## src/rtl/switch_pkg.sv

```systemverilog
// Shared definitions for the switch debounce bank.
//   state_t                  : per-channel debounce FSM state
//   cnt_width()              : width of a counter able to hold 0..n
//   DEFAULT_DEBOUNCE_50MHZ   : 10 ms debounce window at 50 MHz
package switch_pkg;

    typedef enum logic [1:0] {
        ST_INIT   = 2'd0,
        ST_STABLE = 2'd1,
        ST_CHECK  = 2'd2
    } state_t;

    localparam int DEFAULT_DEBOUNCE_50MHZ = 500000;

    function automatic int cnt_width(input int n);
        return (n < 1) ? 1 : $clog2(n + 1);
    endfunction

endpackage

```

## src/rtl/switch_debounce_channel.sv

```systemverilog
// One switch channel: input synchroniser, debounce FSM with counter, and
// registered level / rise / fall / toggle outputs.
// Ports:
//   clock, reset   : clock and async active-low reset (already release-synchronised)
//   sw_raw         : unsynchronised pin
//   sw_level       : debounced level
//   pulse_rise/fall/toggle : one-cycle pulses on an accepted change
//   accept         : combinational "change accepted on the next edge", used by
//                    the top to register any_toggle in step with pulse_toggle
module switch_debounce_channel
    import switch_pkg::*;
#(
    parameter int SYNC_STAGES     = 2,
    parameter int DEBOUNCE_CYCLES = DEFAULT_DEBOUNCE_50MHZ
) (
    input  logic clock,
    input  logic reset,
    input  logic sw_raw,
    output logic sw_level,
    output logic pulse_rise,
    output logic pulse_fall,
    output logic pulse_toggle,
    output logic accept
);

    localparam int CNT_W  = cnt_width(DEBOUNCE_CYCLES);
    localparam int INIT_W = cnt_width(SYNC_STAGES);
    localparam logic [CNT_W-1:0]  CNT_MAX  = CNT_W'(DEBOUNCE_CYCLES);
    localparam logic [INIT_W-1:0] INIT_MAX = INIT_W'(SYNC_STAGES);

    logic [SYNC_STAGES-1:0] sync_q;
    logic                   sw_sync;
    logic [CNT_W-1:0]       cnt;
    logic [INIT_W-1:0]      init_cnt;
    state_t                 state;

    assign sw_sync = sync_q[SYNC_STAGES-1];
    assign accept  = (state == ST_CHECK) && (sw_sync != sw_level) && (cnt == CNT_MAX);

    always_ff @(posedge clock or negedge reset) begin
        if (!reset) begin
            sync_q       <= '0;
            cnt          <= '0;
            init_cnt     <= '0;
            state        <= ST_INIT;
            sw_level     <= 1'b0;
            pulse_rise   <= 1'b0;
            pulse_fall   <= 1'b0;
            pulse_toggle <= 1'b0;
        end else begin
            sync_q       <= {sync_q[SYNC_STAGES-2:0], sw_raw};
            pulse_rise   <= 1'b0;
            pulse_fall   <= 1'b0;
            pulse_toggle <= 1'b0;
            case (state)
                // Wait for the synchroniser to fill, then adopt its value
                // silently so a switch already up at power-on makes no pulse.
                ST_INIT: begin
                    if (init_cnt == INIT_MAX) begin
                        sw_level <= sw_sync;
                        state    <= ST_STABLE;
                    end else begin
                        init_cnt <= init_cnt + INIT_W'(1);
                    end
                end
                ST_STABLE: begin
                    if (sw_sync != sw_level) begin
                        cnt   <= CNT_W'(1);
                        state <= ST_CHECK;
                    end
                end
                ST_CHECK: begin
                    if (sw_sync == sw_level) begin
                        cnt   <= '0;
                        state <= ST_STABLE;
                    end else if (cnt == CNT_MAX) begin
                        sw_level     <= sw_sync;
                        pulse_rise   <= sw_sync;
                        pulse_fall   <= ~sw_sync;
                        pulse_toggle <= 1'b1;
                        cnt          <= '0;
                        state        <= ST_STABLE;
                    end else begin
                        cnt <= cnt + CNT_W'(1);
                    end
                end
                default: state <= ST_INIT;
            endcase
        end
    end

endmodule

```

## src/rtl/switch_debounce_bank.sv

```systemverilog
// Multi-channel switch/key conditioner for board pins.
// Ports:
//   clock        : system clock
//   reset        : async active-low reset; release is synchronised internally
//   sw_raw       : unsynchronised pins, one per channel
//   sw_level     : debounced levels
//   pulse_rise   : one-cycle pulse per accepted 0->1 change
//   pulse_fall   : one-cycle pulse per accepted 1->0 change
//   pulse_toggle : rise | fall per channel
//   any_toggle   : OR of pulse_toggle, registered in the same cycle
module switch_debounce_bank
    import switch_pkg::*;
#(
    parameter int CHANNELS        = 10,
    parameter int SYNC_STAGES     = 2,
    parameter int DEBOUNCE_CYCLES = DEFAULT_DEBOUNCE_50MHZ
) (
    input  logic                clock,
    input  logic                reset,
    input  logic [CHANNELS-1:0] sw_raw,
    output logic [CHANNELS-1:0] sw_level,
    output logic [CHANNELS-1:0] pulse_rise,
    output logic [CHANNELS-1:0] pulse_fall,
    output logic [CHANNELS-1:0] pulse_toggle,
    output logic                any_toggle
);

    // Reset asserts immediately, releases two edges later.
    logic [1:0]          rst_q;
    logic                rst_sync;
    logic [CHANNELS-1:0] accept;

    assign rst_sync = rst_q[1];

    always_ff @(posedge clock or negedge reset) begin
        if (!reset) rst_q <= '0;
        else        rst_q <= {rst_q[0], 1'b1};
    end

    for (genvar i = 0; i < CHANNELS; i++) begin : g_ch
        switch_debounce_channel #(
            .SYNC_STAGES     (SYNC_STAGES),
            .DEBOUNCE_CYCLES (DEBOUNCE_CYCLES)
        ) u_ch (
            .clock        (clock),
            .reset        (rst_sync),
            .sw_raw       (sw_raw[i]),
            .sw_level     (sw_level[i]),
            .pulse_rise   (pulse_rise[i]),
            .pulse_fall   (pulse_fall[i]),
            .pulse_toggle (pulse_toggle[i]),
            .accept       (accept[i])
        );
    end

    // Registered from the per-channel accept terms so it lines up with pulse_toggle.
    always_ff @(posedge clock or negedge rst_sync) begin
        if (!rst_sync) any_toggle <= 1'b0;
        else           any_toggle <= |accept;
    end

endmodule

```

## config.mk

```make
export PLATFORM = ihp-sg13g2
export DESIGN_NAME = switch_debounce_bank
export DESIGN_NICKNAME = d
export VERILOG_FILES = /design/src/rtl/switch_pkg.sv /design/src/rtl/switch_debounce_channel.sv /design/src/rtl/switch_debounce_bank.sv
export SDC_FILE = /design/constraint.sdc
export NUM_CORES = 1
export LEC_CHECK = 0
export ABC_AREA = 1
export BUFFER_PORTS_ARGS = -buffer_cell sg13g2_buf_2
export CORE_MARGIN = 20
export CORE_UTILIZATION = 40
export DETAILED_ROUTE_END_ITERATION = 8
export PLACE_DENSITY = 0.67
export SETUP_SLACK_MARGIN = 0.4
export SYNTH_ARGS = -nofsm -noshare
export SYNTH_HDL_FRONTEND = slang
export SYNTH_SLANG_ARGS = --single-unit
```

## constraint.sdc

```tcl
create_clock -name clock -period 6.9 [get_ports clock]
set_input_delay 1.035 -clock clock [delete_from_list [all_inputs] [get_ports clock]]
set_output_delay 1.035 -clock clock [all_outputs]
set_load 0.02 [all_outputs]
```

==> results of run 1 <==
## per-layer routing
metal	up-vias	global-route usage, %	routed length (um)
Metal1	5898	-	-
Metal2	4886	14.4	21200
Metal3	122	9.85	17400
Metal4	0	0	510
Metal5	-	0	0
## sequential cells by signal, summed over array words and instances, names as in the netlist
| register | count |
|---|---|
| g_ch.u_ch.cnt | 190 |
| g_ch.u_ch.init_cnt | 20 |
| g_ch.u_ch.state | 20 |
| g_ch.u_ch.sync_q | 20 |
| g_ch.u_ch.pulse_fall | 10 |
| g_ch.u_ch.pulse_rise | 10 |
| g_ch.u_ch.pulse_toggle | 10 |
| g_ch.u_ch.sw_level | 10 |
| rst_q | 2 |
| any_toggle | 1 |
## placed cells by master, fill, tap and decap left out, types with 23 or more instances in the layout
cell,n
a21oi_1,75
buf_1,62
buf_16,40
buf_2,52
dfrbpq_1,293
inv_1,287
nand2_1,202
nand2b_1,30
nand3_1,120
nand3b_1,23
nand4_1,46
nor2_1,175
nor3_1,117
nor3_2,26
o21ai_1,109
xnor2_1,24
## worst min path at each step
| stage | start | end | slack (ns) | depth (start not counted) |
|---|---|---|---|---|
| final | g_ch[5].u_ch.sync_q[0]$_DFF_PN0_ | g_ch[5].u_ch.sync_q[1]$_DFF_PN0_ | 0.19 | 0 |
| after global routing | g_ch[0].u_ch.sync_q[0]$_DFF_PN0_ | g_ch[0].u_ch.sync_q[1]$_DFF_PN0_ | 0.19 | 0 |
| after CTS | g_ch[0].u_ch.sync_q[0]$_DFF_PN0_ | g_ch[0].u_ch.sync_q[1]$_DFF_PN0_ | 0.18 | 0 |
| after detailed placement | g_ch[0].u_ch.sync_q[0]$_DFF_PN0_ | g_ch[0].u_ch.sync_q[1]$_DFF_PN0_ | 0.18 | 0 |
| after global placement | g_ch[1].u_ch.sync_q[0]$_DFF_PN0_ | g_ch[1].u_ch.sync_q[1]$_DFF_PN0_ | 0.18 | 0 |
| after floorplan | g_ch[0].u_ch.sync_q[0]$_DFF_PN0_ | g_ch[0].u_ch.sync_q[1]$_DFF_PN0_ | 0.18 | 0 |
## per-stage QoR
step | power, mW | area, um2 | setup slack (ns) | instances
finish | 4.74 | 28300 | 5.19 | 1785
global route | 4.93 | 28300 | 5.08 | 1785
CTS | 4.76 | 28300 | 5.14 | 1785
detailed placement | 3.32 | 26300 | 5.31 | 1735
global placement | 3.31 | 26300 | 5.36 | 1735
floorplan | 3.16 | 25800 | 1.64 | 1676
## cell type report
cell class                 count  area, um2
tie                            1       7.26
inverter                     288       1570
multi-input combinational   1039       9420
sequential                   293      14400
timing repair buffer         114        922
fill                        3737      34900
clock buffer                  50       2050
## cells by family (layout without fill, tap and decap cells)
group	after synthesis	in the layout	synth area share, %
and+or+nand+nor	811	811	27.8
buffers and inverters	343	452	7.66
DFF	293	293	55.7
AOI/OAI and AO/OA	198	198	7.13
xor gates and xnor gates	30	30	1.69
other	1	1	0.0282
## power groups by stage
stage / logic (mW) / clock network (mW) / registers, mW
after global placement: 0.707 / 0 / 2.60
final: 0.720 / 1.43 / 2.59
after detailed placement: 0.720 / 0 / 2.60
after global routing: 0.821 / 1.51 / 2.60
after floorplan: 0.527 / 0 / 2.63
after CTS: 0.723 / 1.45 / 2.59
==> summary.txt, run 1 <==
Power
  – Maximum VDD drop: 4.33 mV
  – Switching pwr: 1.07 mW
  – Leakage: 2320 nW
  – Pwr/cell area: 167 nW/um2
  – Switching Share: 22.7%
  – Internal power: 3.66 mW
  – Gate power share: 15.2%
  – Register share of total power: 54.6%
  – Clock share of power: 30.2%

STA
  – Clk_skew: 0.00967 ns
  – F_max: 585 MHz
  – Final min period: 1.71 ns
  – Period utilisation layout: 24.8%
  – Slew margin rel.: 86.7%
  – RSZ-0062 raised after global routing: no
  – Slew Limit Fails: 0
  – Fin Hold WS: 0.190 ns
  – Max-fanout violation count: 0
  – Worst-Margin Slew: 0.334 ns
  – Final setup vio count: 0
  – Final Hold Vio Count: 0
  – Sum Neg Setup Slack: 0 ns

Drt
  – Vias per inst: 6.11
  – Routed len/inst: 21.9 um
  – ANT nets after route: 0
  – DR pass1 iterations: 5
  – DR vias: 10,906
  – Initial DRC count: 495
  – DRC: 0
  – Routed wire length: 39,100 um

Worst setup path
  – Buf/Inv on CP: 1
  – CP arrival: 0.67 ns
  – Critical Path, Cell by Cell: buf_2
  – Peak fanout along the critical path: 5
  – Worst path depth: 1
  – Max incr delay on CP: 0.23 ns
  – R2R Path Start: g_ch[3].u_ch.sw_level$_DFFE_PN0P_
  – Worst Path Class, Setup: reg2out
  – Critical path required time: 5.86 ns
  – CP endpoint: sw_level[8]
  – Worst Setup Start Kind: flop
  – Worst setup EP type: output port
  – Critical-path top delay cell: dfrbpq_1
  – CP delay by family, top: flip-flops
  – Reg2reg end: g_ch[3].u_ch.cnt[9]$_DFFE_PN0P_
  – Crit path from: g_ch[8].u_ch.sw_level$_DFFE_PN0P_
  – Worst Reg-to-Reg Cells: 9
  – Reg2reg setup slack: 5.28 ns

Synthesis
  – Seq cells post-synth: 293
  – Synth warnings: 1
  – Post-synthesis sequential area ratio: 55.7%
  – Mapped cell area: 25,800 um2
  – Synth cell types: 29
  – Top cells by count, synth: 293 x dfrbpq_1, 287 x inv_1, 202 x nand2_1
  – Leading area contributor after synthesis: dfrbpq_1
  – Mapped Cells: 1,676
  – Area contributors post-synth: dfrbpq_1 56%, inv_1 6.1%, nand2_1 5.7%
  – Commonest register cell after synthesis: dfrbpq_1
  – Most common cell in the netlist: dfrbpq_1
  – Syn nets: 1,688
  – Share of the synthesized area in the top cell type: 55.7%
  – Syn Area/Cell: 15.4 um2

Clocking
  – Root Driver: buf_8
  – H-tree Lvls: 3
  – Setup bufs post-CTS: 0
  – Clk slew on worst S/H paths: 0.03 ns
  – Clock Latency Late Sink: 0.31 ns
  – Clock sink count: 293
  – PostCTS Resize Cnt: 0
  – Hold buffer count at CTS: 0
  – CTS tree: built
  – TritonCTS buffer count: 46
  – Max Buffers Root-to-Sink: 3

Floorplanning
  – IO Count: 53
  – Area of the core: 63,200 um2
  – # Taps: 0
  – Die H: 294 um
  – Placement Rows: 66
  – Initial Util: 40.7%
  – Die ar.: 86,300 um2
  – Die extent in x: 294 um

Place
  – Dpl hpwl: 29,600 um
  – Placer's final routability congestion estimate: 0.482
  – Port Buffer Count: 52

Worst hold path
  – Worst Hold Class: reg2reg

Job
  – Number of max-cap violations: 0

GRT
  – GR Util All Layers: 5.96%
  – Antenna violations before repair: 0
  – First-pass GRT wire length: 64,400 um
  – GRT overflow: 0
  – Largest net degree at the start of global routing: 9
  – Number of global-route vias before repair: 11,010

Cells and area
  – N_diodes: 0
  – Final core utilization: 44.8%
  – Fin nets: 1,795
  – Synth-to-layout area growth: 9.97%
  – Fraction of layout cells with a size suffix above 1: 8.07%

Outcome
  – Outcome: finished, final reports clean
Note: power is estimated with default switching activity, not from simulation.
==> inputs of run 2 (changes only) <==
Settings changed: ABC_AREA 1 to 0.
Clock period 6.9 ns to 1.75 ns, I/O delays scaled along.
==> run 2 against run 1 <==
Compared with the run above: die area grew 16%; clock power grew to 4.0 times the previous value; combinational power grew to 5.1 times the previous value; area after synthesis grew 19%; wire length grew 22%; highest routed layer is now Metal5; register-to-register slack lost 4.8 ns.
==> summary.txt, run 2 <==
Clocking
  – Clock sink count: 293
  – Max Buffers Root-to-Sink: 3
  – H-tree Lvls: 3
  – CTS tree: built
  – Clk slew on worst S/H paths: 0.03 ns
  – TritonCTS buffer count: 46
  – Root Driver: buf_8
  – Clock Latency Late Sink: 0.32 ns

Synthesis
  – Synth cell types: 34
  – Top cells by count, synth: 293 x dfrbpq_1, 199 x o21ai_1, 166 x buf_1
  – Syn nets: 2,010
  – XOR/XNOR Fraction of Synth Area: 2.76%
  – Share of the synthesized area in the top cell type: 47.0%
  – Largest family of logic cells by synthesized area: simple AND/OR/NAND/NOR gates
  – Simple-Gate Fraction of Synth Area: 24.8%
  – Post-synthesis compound-gate area fraction: 12.7%
  – Area contributors post-synth: dfrbpq_1 47%, o21ai_1 5.9%, buf_2 4.0%
  – Seq cells post-synth: 293
  – Synth warnings: 1
  – Mapped cell area: 30,500 um2
  – Leading area contributor after synthesis: dfrbpq_1
  – Mapped Cells: 1,998
  – Post-synthesis sequential area ratio: 47.0%
  – Most common cell in the netlist: dfrbpq_1
  – Post-synthesis mux area share: 1.31%
  – Commonest register cell after synthesis: dfrbpq_1
  – Syn Area/Cell: 15.3 um2

Worst setup path
  – Peak fanout along the critical path: 7
  – Worst setup EP type: flop
  – Max incr delay on CP: 0.22 ns
  – CP arrival: 1.51 ns
  – Critical path required time: 1.94 ns
  – Worst Path Class, Setup: reg2reg
  – Critical-path top delay cell: dfrbpq_1
  – Worst Setup Start Kind: flop
  – Critical Path, Cell by Cell: nor4_1, nand4_1, or3_1, buf_1, buf_1, nand4_1, nand3_1
  – Buf/Inv on CP: 2
  – CP delay by family, top: simple AND/OR/NAND/NOR gates

STA
  – Clk_skew: 0.00733 ns
  – Final min period: 1.32 ns
  – F_max: 758 MHz
  – Slew margin rel.: 87.7%
  – Final setup vio count: 0
  – Worst-Margin Slew: 0.308 ns
  – RSZ-0062 raised after global routing: yes
  – Period utilisation layout: 75.4%
  – Max-fanout violation count: 0
  – Final Hold Vio Count: 0
  – Slew Limit Fails: 0

Drt
  – DRC: 0
  – Routed wire length: 47,700 um
  – ANT nets after route: 0
  – Initial DRC count: 665
  – Vias per inst: 6.57
  – DR vias: 13,057
  – Routed len/inst: 24.0 um
  – DR pass1 iterations: 5

Place
  – Port Buffer Count: 52
  – Placer's final routability congestion estimate: 0.478
  – Placed cell count: 1,857
  – Dpl hpwl: 34,900 um

Cells and area
  – Fin nets: 1,996
  – Largest Register: g_ch.u_ch.cnt
  – Most common cell after layout, fill and taps aside: dfrbpq_1
  – Final cell count without fillers: 1,986
  – Fraction of layout cells with a size suffix above 1: 11.0%
  – Max reg flops: 190
  – N_diodes: 0
  – Most frequent cells in the layout: 282 x dfrbpq_1, 199 x o21ai_1, 171 x buf_1, 131 x nor2_1, 127 x nand2_1
  – Synth-to-layout area growth: 5.29%

GRT
  – Antenna violations before repair: 0
  – First-pass GRT wire length: 77,700 um
  – Largest net degree at the start of global routing: 9
  – GRT overflow: 0
  – Number of global-route vias before repair: 12,870
  – GR Util All Layers: 6.15%

Floorplanning
  – Area of the core: 75,100 um2
  – Placement Rows: 72
  – # Taps: 0
  – Initial Util: 40.7%
  – Die ar.: 100,000 um2
  – Die extent in x: 316 um
  – IO Count: 53
  – Die H: 316 um

Worst hold path
  – Worst Hold Class: in2async

Job
  – Number of max-cap violations: 0

Power
  – Pwr/cell area: 610 nW/um2
  – Leakage: 2850 nW
  – Maximum VDD drop: 7.94 mV
  – Total Power: 19.6 mW

Outcome
  – Outcome: finished, final reports clean
run 2: cell types whose count changed after synthesis, sizes merged, moves of 45 or more:
| cell | previous run | this run |
|---|---|---|
| buf | 55 | 339 |
| nor3 | 143 | 44 |
| nand2 | 209 | 132 |
| inv | 288 | 82 |
| o21ai | 109 | 199 |
| nor2 | 181 | 136 |
| a21oi | 75 | 130 |
run 2: layout make-up:
class                   count  area, um2
fillers                  4500      43000
flip-flops and latches    293      14400
multi-input cells        1283      13000
repair buffers            277       2300
clock buffers              50       2050
inverters                  82        446
tie cells                   1       7.26
run 2: metal layers:
layer | track usage (%) | wire [um] | share of wire (%)
Metal2 | 15.0 | 25400 | 53
Metal3 | 10.0 | 21200 | 44
Metal4 | 0.00853 | 1100 | 2.3
Metal5 | 0 | 17 | 0.036
run 2: where the power goes:
part	internal, mW	switching, mW	total, mW
clock	3.73	1.96	5.69
sequential	9.81	0.476	10.3
combinational	1.40	2.25	3.65
run 2: final timing paths:
kind | to | cells past startpoint | slack [ns] | from
setup / recovery | g_ch[2].u_ch.cnt[5]$_DFFE_PN0P_ | 7 | 0.43 | g_ch[2].u_ch.cnt[2]$_DFFE_PN0P_
hold / removal | rst_q[0]$_DFF_PN0_ | 1 | 0.12 | reset
setup reg to reg | g_ch[2].u_ch.cnt[5]$_DFFE_PN0P_ | 7 | 0.43 | g_ch[2].u_ch.cnt[2]$_DFFE_PN0P_
hold reg to reg | g_ch[8].u_ch.sync_q[1]$_DFF_PN0_ | 0 | 0.19 | g_ch[8].u_ch.sync_q[0]$_DFF_PN0_
max in group asynchronous | g_ch[0].u_ch.init_cnt[1]$_DFFE_PN0P_ | 3 | 0.69 | rst_q[1]$_DFF_PN0_
min in group clock | g_ch[8].u_ch.sync_q[1]$_DFF_PN0_ | 0 | 0.19 | g_ch[8].u_ch.sync_q[0]$_DFF_PN0_
run 2: what timing repair did:
| action | 4_1_cts | 5_1_grt |
|---|---|---|
| gates resized for setup | 6 | 66 |
| pin swaps | 11 | 42 |
| setup buffers | 17 | 52 |
| hold buffers | 7 | 3 |
| hold endpoints to repair | 7 | 3 |
| setup endpoints to repair | 49 | 129 |
run 2: cell families (layout without fill, tap and decap cells):
group           Yosys count  in the layout
simple gates            803            803
buf+inv                 421            409
compound gates          400            400
flops                   293            293
xor+xnor                 58             58
mux                      22             22
other cells               1              1
run 2: per-stage QoR:
stage | setup slack [ns] | cell area (um2) | TNS [ns] | hold WS (ns) | util (%)
after floorplan | -1.10 | 30500 | -320.67 | 0.184 | -
after global placement | 0.218 | 29100 | 0 | 0.185 | 38.7
after detailed placement | 0.179 | 29100 | 0 | 0.184 | 38.7
after CTS | 0.388 | 31400 | 0 | 0.00212 | 41.8
after global routing | 0.345 | 32200 | 0 | 0.0691 | 42.8
final | 0.431 | 32200 | 0 | 0.118 | 42.8
==> inputs of run 3 (changes only) <==
Settings changed: PLACE_DENSITY 0.67 to 0.69.
Clock period 1.75 ns to 1.1 ns, I/O delays scaled along.
==> run 3 against run 2 <==
Compared with the run above: the run now ends with setup timing unresolved; setup slack worse by 0.55 ns; combinational power rose to 2.9 times the previous value; final cell count grew 28%; first-iteration DRC count rose by 55%; highest routed layer unchanged; largest power group unchanged.
==> summary.txt, run 3 (synthesized netlist as in run 2, its figures left out) <==
Drt
  – Initial DRC count: 1,029
  – Routed wire length: 60,300 um
  – Wl on Metal2: 34,500 um
  – Vias per inst: 6.13
  – DRC: 0
  – DR WL Metal4: 2360 um
  – Routed len/inst: 23.8 um
  – DR vias: 15,533
  – ANT nets after route: 0
  – DR pass1 iterations: 5
  – Highest Signal Layer: Metal5
  – Metal3 wire len: 23,500 um

Place
  – Dpl hpwl: 40,000 um
  – Placer's final routability congestion estimate: 0.477
  – Port Buffer Count: 52

Cells and area
  – Max reg flops: 190
  – N_diodes: 0
  – Most frequent cells in the layout: 452 x buf_1, 199 x o21ai_1, 188 x buf_2, 181 x dfrbpq_1, 141 x buf_8
  – Fraction of layout cells with a size suffix above 1: 32.1%
  – Largest Register: g_ch.u_ch.cnt
  – Fin nets: 2,545
  – Most common cell after layout, fill and taps aside: buf_1
  – Synth-to-layout area growth: 32.7%

Floorplanning
  – Placement Rows: 72
  – Die ar.: 100,000 um2
  – Die H: 316 um
  – Die extent in x: 316 um
  – # Taps: 0
  – IO Count: 53
  – Area of the core: 75,100 um2
  – Initial Util: 40.7%

Outcome
  – Outcome: complete, but fails checks
  – Violated checks: setup timing

STA
  – RSZ-0062 raised after global routing: yes
  – Final min period: 1.22 ns
  – F_max: 817 MHz
  – Worst-Margin Slew: 0.226 ns
  – Period utilisation layout: 111%
  – Slew Limit Fails: 0
  – Clk_skew: 0.0118 ns
  – Sum Neg Setup Slack: -5.67 ns
  – Setup slack after layout: -0.123 ns
  – Max-fanout violation count: 0
  – Final Hold Vio Count: 0
  – Slew margin rel.: 91.0%
  – Final setup vio count: 120

Worst hold path
  – Worst Hold Class: reg2reg
  – Worst Hold End: rst_q[1]$_DFF_PN0_
  – Hold path start: rst_q[0]$_DFF_PN0_
  – Hold path cells: 0

Worst setup path
  – Worst Setup Start Kind: flop
  – Reg2reg end: g_ch[7].u_ch.cnt[17]$_DFFE_PN0P_
  – Peak fanout along the critical path: 4
  – R2R Path Start: g_ch[7].u_ch.cnt[12]$_DFFE_PN0P_
  – CP arrival: 1.41 ns
  – Worst setup EP type: flop
  – Worst Path Class, Setup: reg2reg
  – Critical path required time: 1.29 ns
  – Reg2reg setup slack: -0.12 ns
  – Worst Reg-to-Reg Cells: 7

GRT
  – Number of global-route vias before repair: 15,054
  – Largest net degree at the start of global routing: 9
  – GR Util All Layers: 7.26%
  – Antenna violations before repair: 0
  – First-pass GRT wire length: 91,900 um
  – GRT overflow: 0

Power
  – Total Power: 36.1 mW
  – Pwr/cell area: 892 nW/um2
  – Leakage: 2520 nW
  – Maximum VDD drop: 20.1 mV

Clocking
  – TritonCTS buffer count: 46
  – Max Buffers Root-to-Sink: 3
  – Clock sink count: 293
  – CTS tree: built
  – Clock Latency Late Sink: 0.32 ns
  – Clk slew on worst S/H paths: 0.03 ns
  – Root Driver: buf_8
  – H-tree Lvls: 3

Job
  – Number of max-cap violations: 0
[run 3: repair_timing]
action,4_1_cts,5_1_grt
pin swaps,239,196
hold buffers,11,0
gates resized for setup,319,339
endpoints found under the setup margin,531,554
endpoints found under the hold margin,12,0
setup buffers,137,100
[run 3: metal layers]
| metal | vias to the layer above | track usage, % |
|---|---|---|
| Metal5 | - | 0 |
| Metal3 | 430 | 10.9 |
| Metal1 | 8043 | - |
| Metal2 | 7056 | 18.8 |
| Metal4 | 4 | 0.102 |
[run 3: stage by stage]
stage	utilization [%]	worst slack, ns	instances	cell area [um2]	hold slack (ns)
after floorplan	-	-1.75	1998	31900	0.184
after global placement	44.0	-0.0734	2237	33000	0.184
after detailed placement	44.0	-0.110	2237	33000	0.184
after CTS	50.1	-0.0774	2435	37600	0.183
after global routing	54.0	-0.197	2535	40500	0.187
final	54.0	-0.123	2535	40500	0.189
[run 3: layout make-up]
cell class | count | area (um2)
clock buffers | 50 | 2050
tie cells | 1 | 7.26
flip-flops and latches | 293 | 14600
repair buffers | 826 | 9330
fillers | 3864 | 34600
inverters | 82 | 461
multi-input cells | 1283 | 14100
[run 3: worst max path at each step]
| stage | cells after the start | slack, ns | to | from |
|---|---|---|---|---|
| after global routing | 7 | -0.20 | g_ch[4].u_ch.cnt[17]$_DFFE_PN0P_ | g_ch[4].u_ch.cnt[1]$_DFFE_PN0P_ |
| final | 7 | -0.12 | g_ch[7].u_ch.cnt[17]$_DFFE_PN0P_ | g_ch[7].u_ch.cnt[12]$_DFFE_PN0P_ |
| after CTS | 5 | -0.08 | g_ch[5].u_ch.state[0]$_DFFE_PN0P_ | g_ch[5].u_ch.cnt[0]$_DFFE_PN0P_ |
| after floorplan | 0 | -1.75 | any_toggle$_DFF_PN0_ | rst_q[1]$_DFF_PN0_ |
| after global placement | 7 | -0.07 | g_ch[3].u_ch.cnt[16]$_DFFE_PN0P_ | g_ch[3].u_ch.cnt[3]$_DFFE_PN0P_ |
| after detailed placement | 7 | -0.11 | g_ch[7].u_ch.cnt[17]$_DFFE_PN0P_ | g_ch[7].u_ch.cnt[0]$_DFFE_PN0P_ |
[run 3: critical path, stage by stage, from the launching register on]
cell and delay (ns):
dfrbpq_1 0.19, buf_2 0.09, nand4_1 0.20, nor4_2 0.19
buf_2 0.15, nand3_1 0.11, a21oi_1 0.11, a21oi_1 0.08
[run 3: power by group]
part	switching, mW	internal, mW	total, mW
Clock	3.20	5.93	9.13
Combinational	5.17	5.57	10.7
Sequential	0.562	15.7	16.3
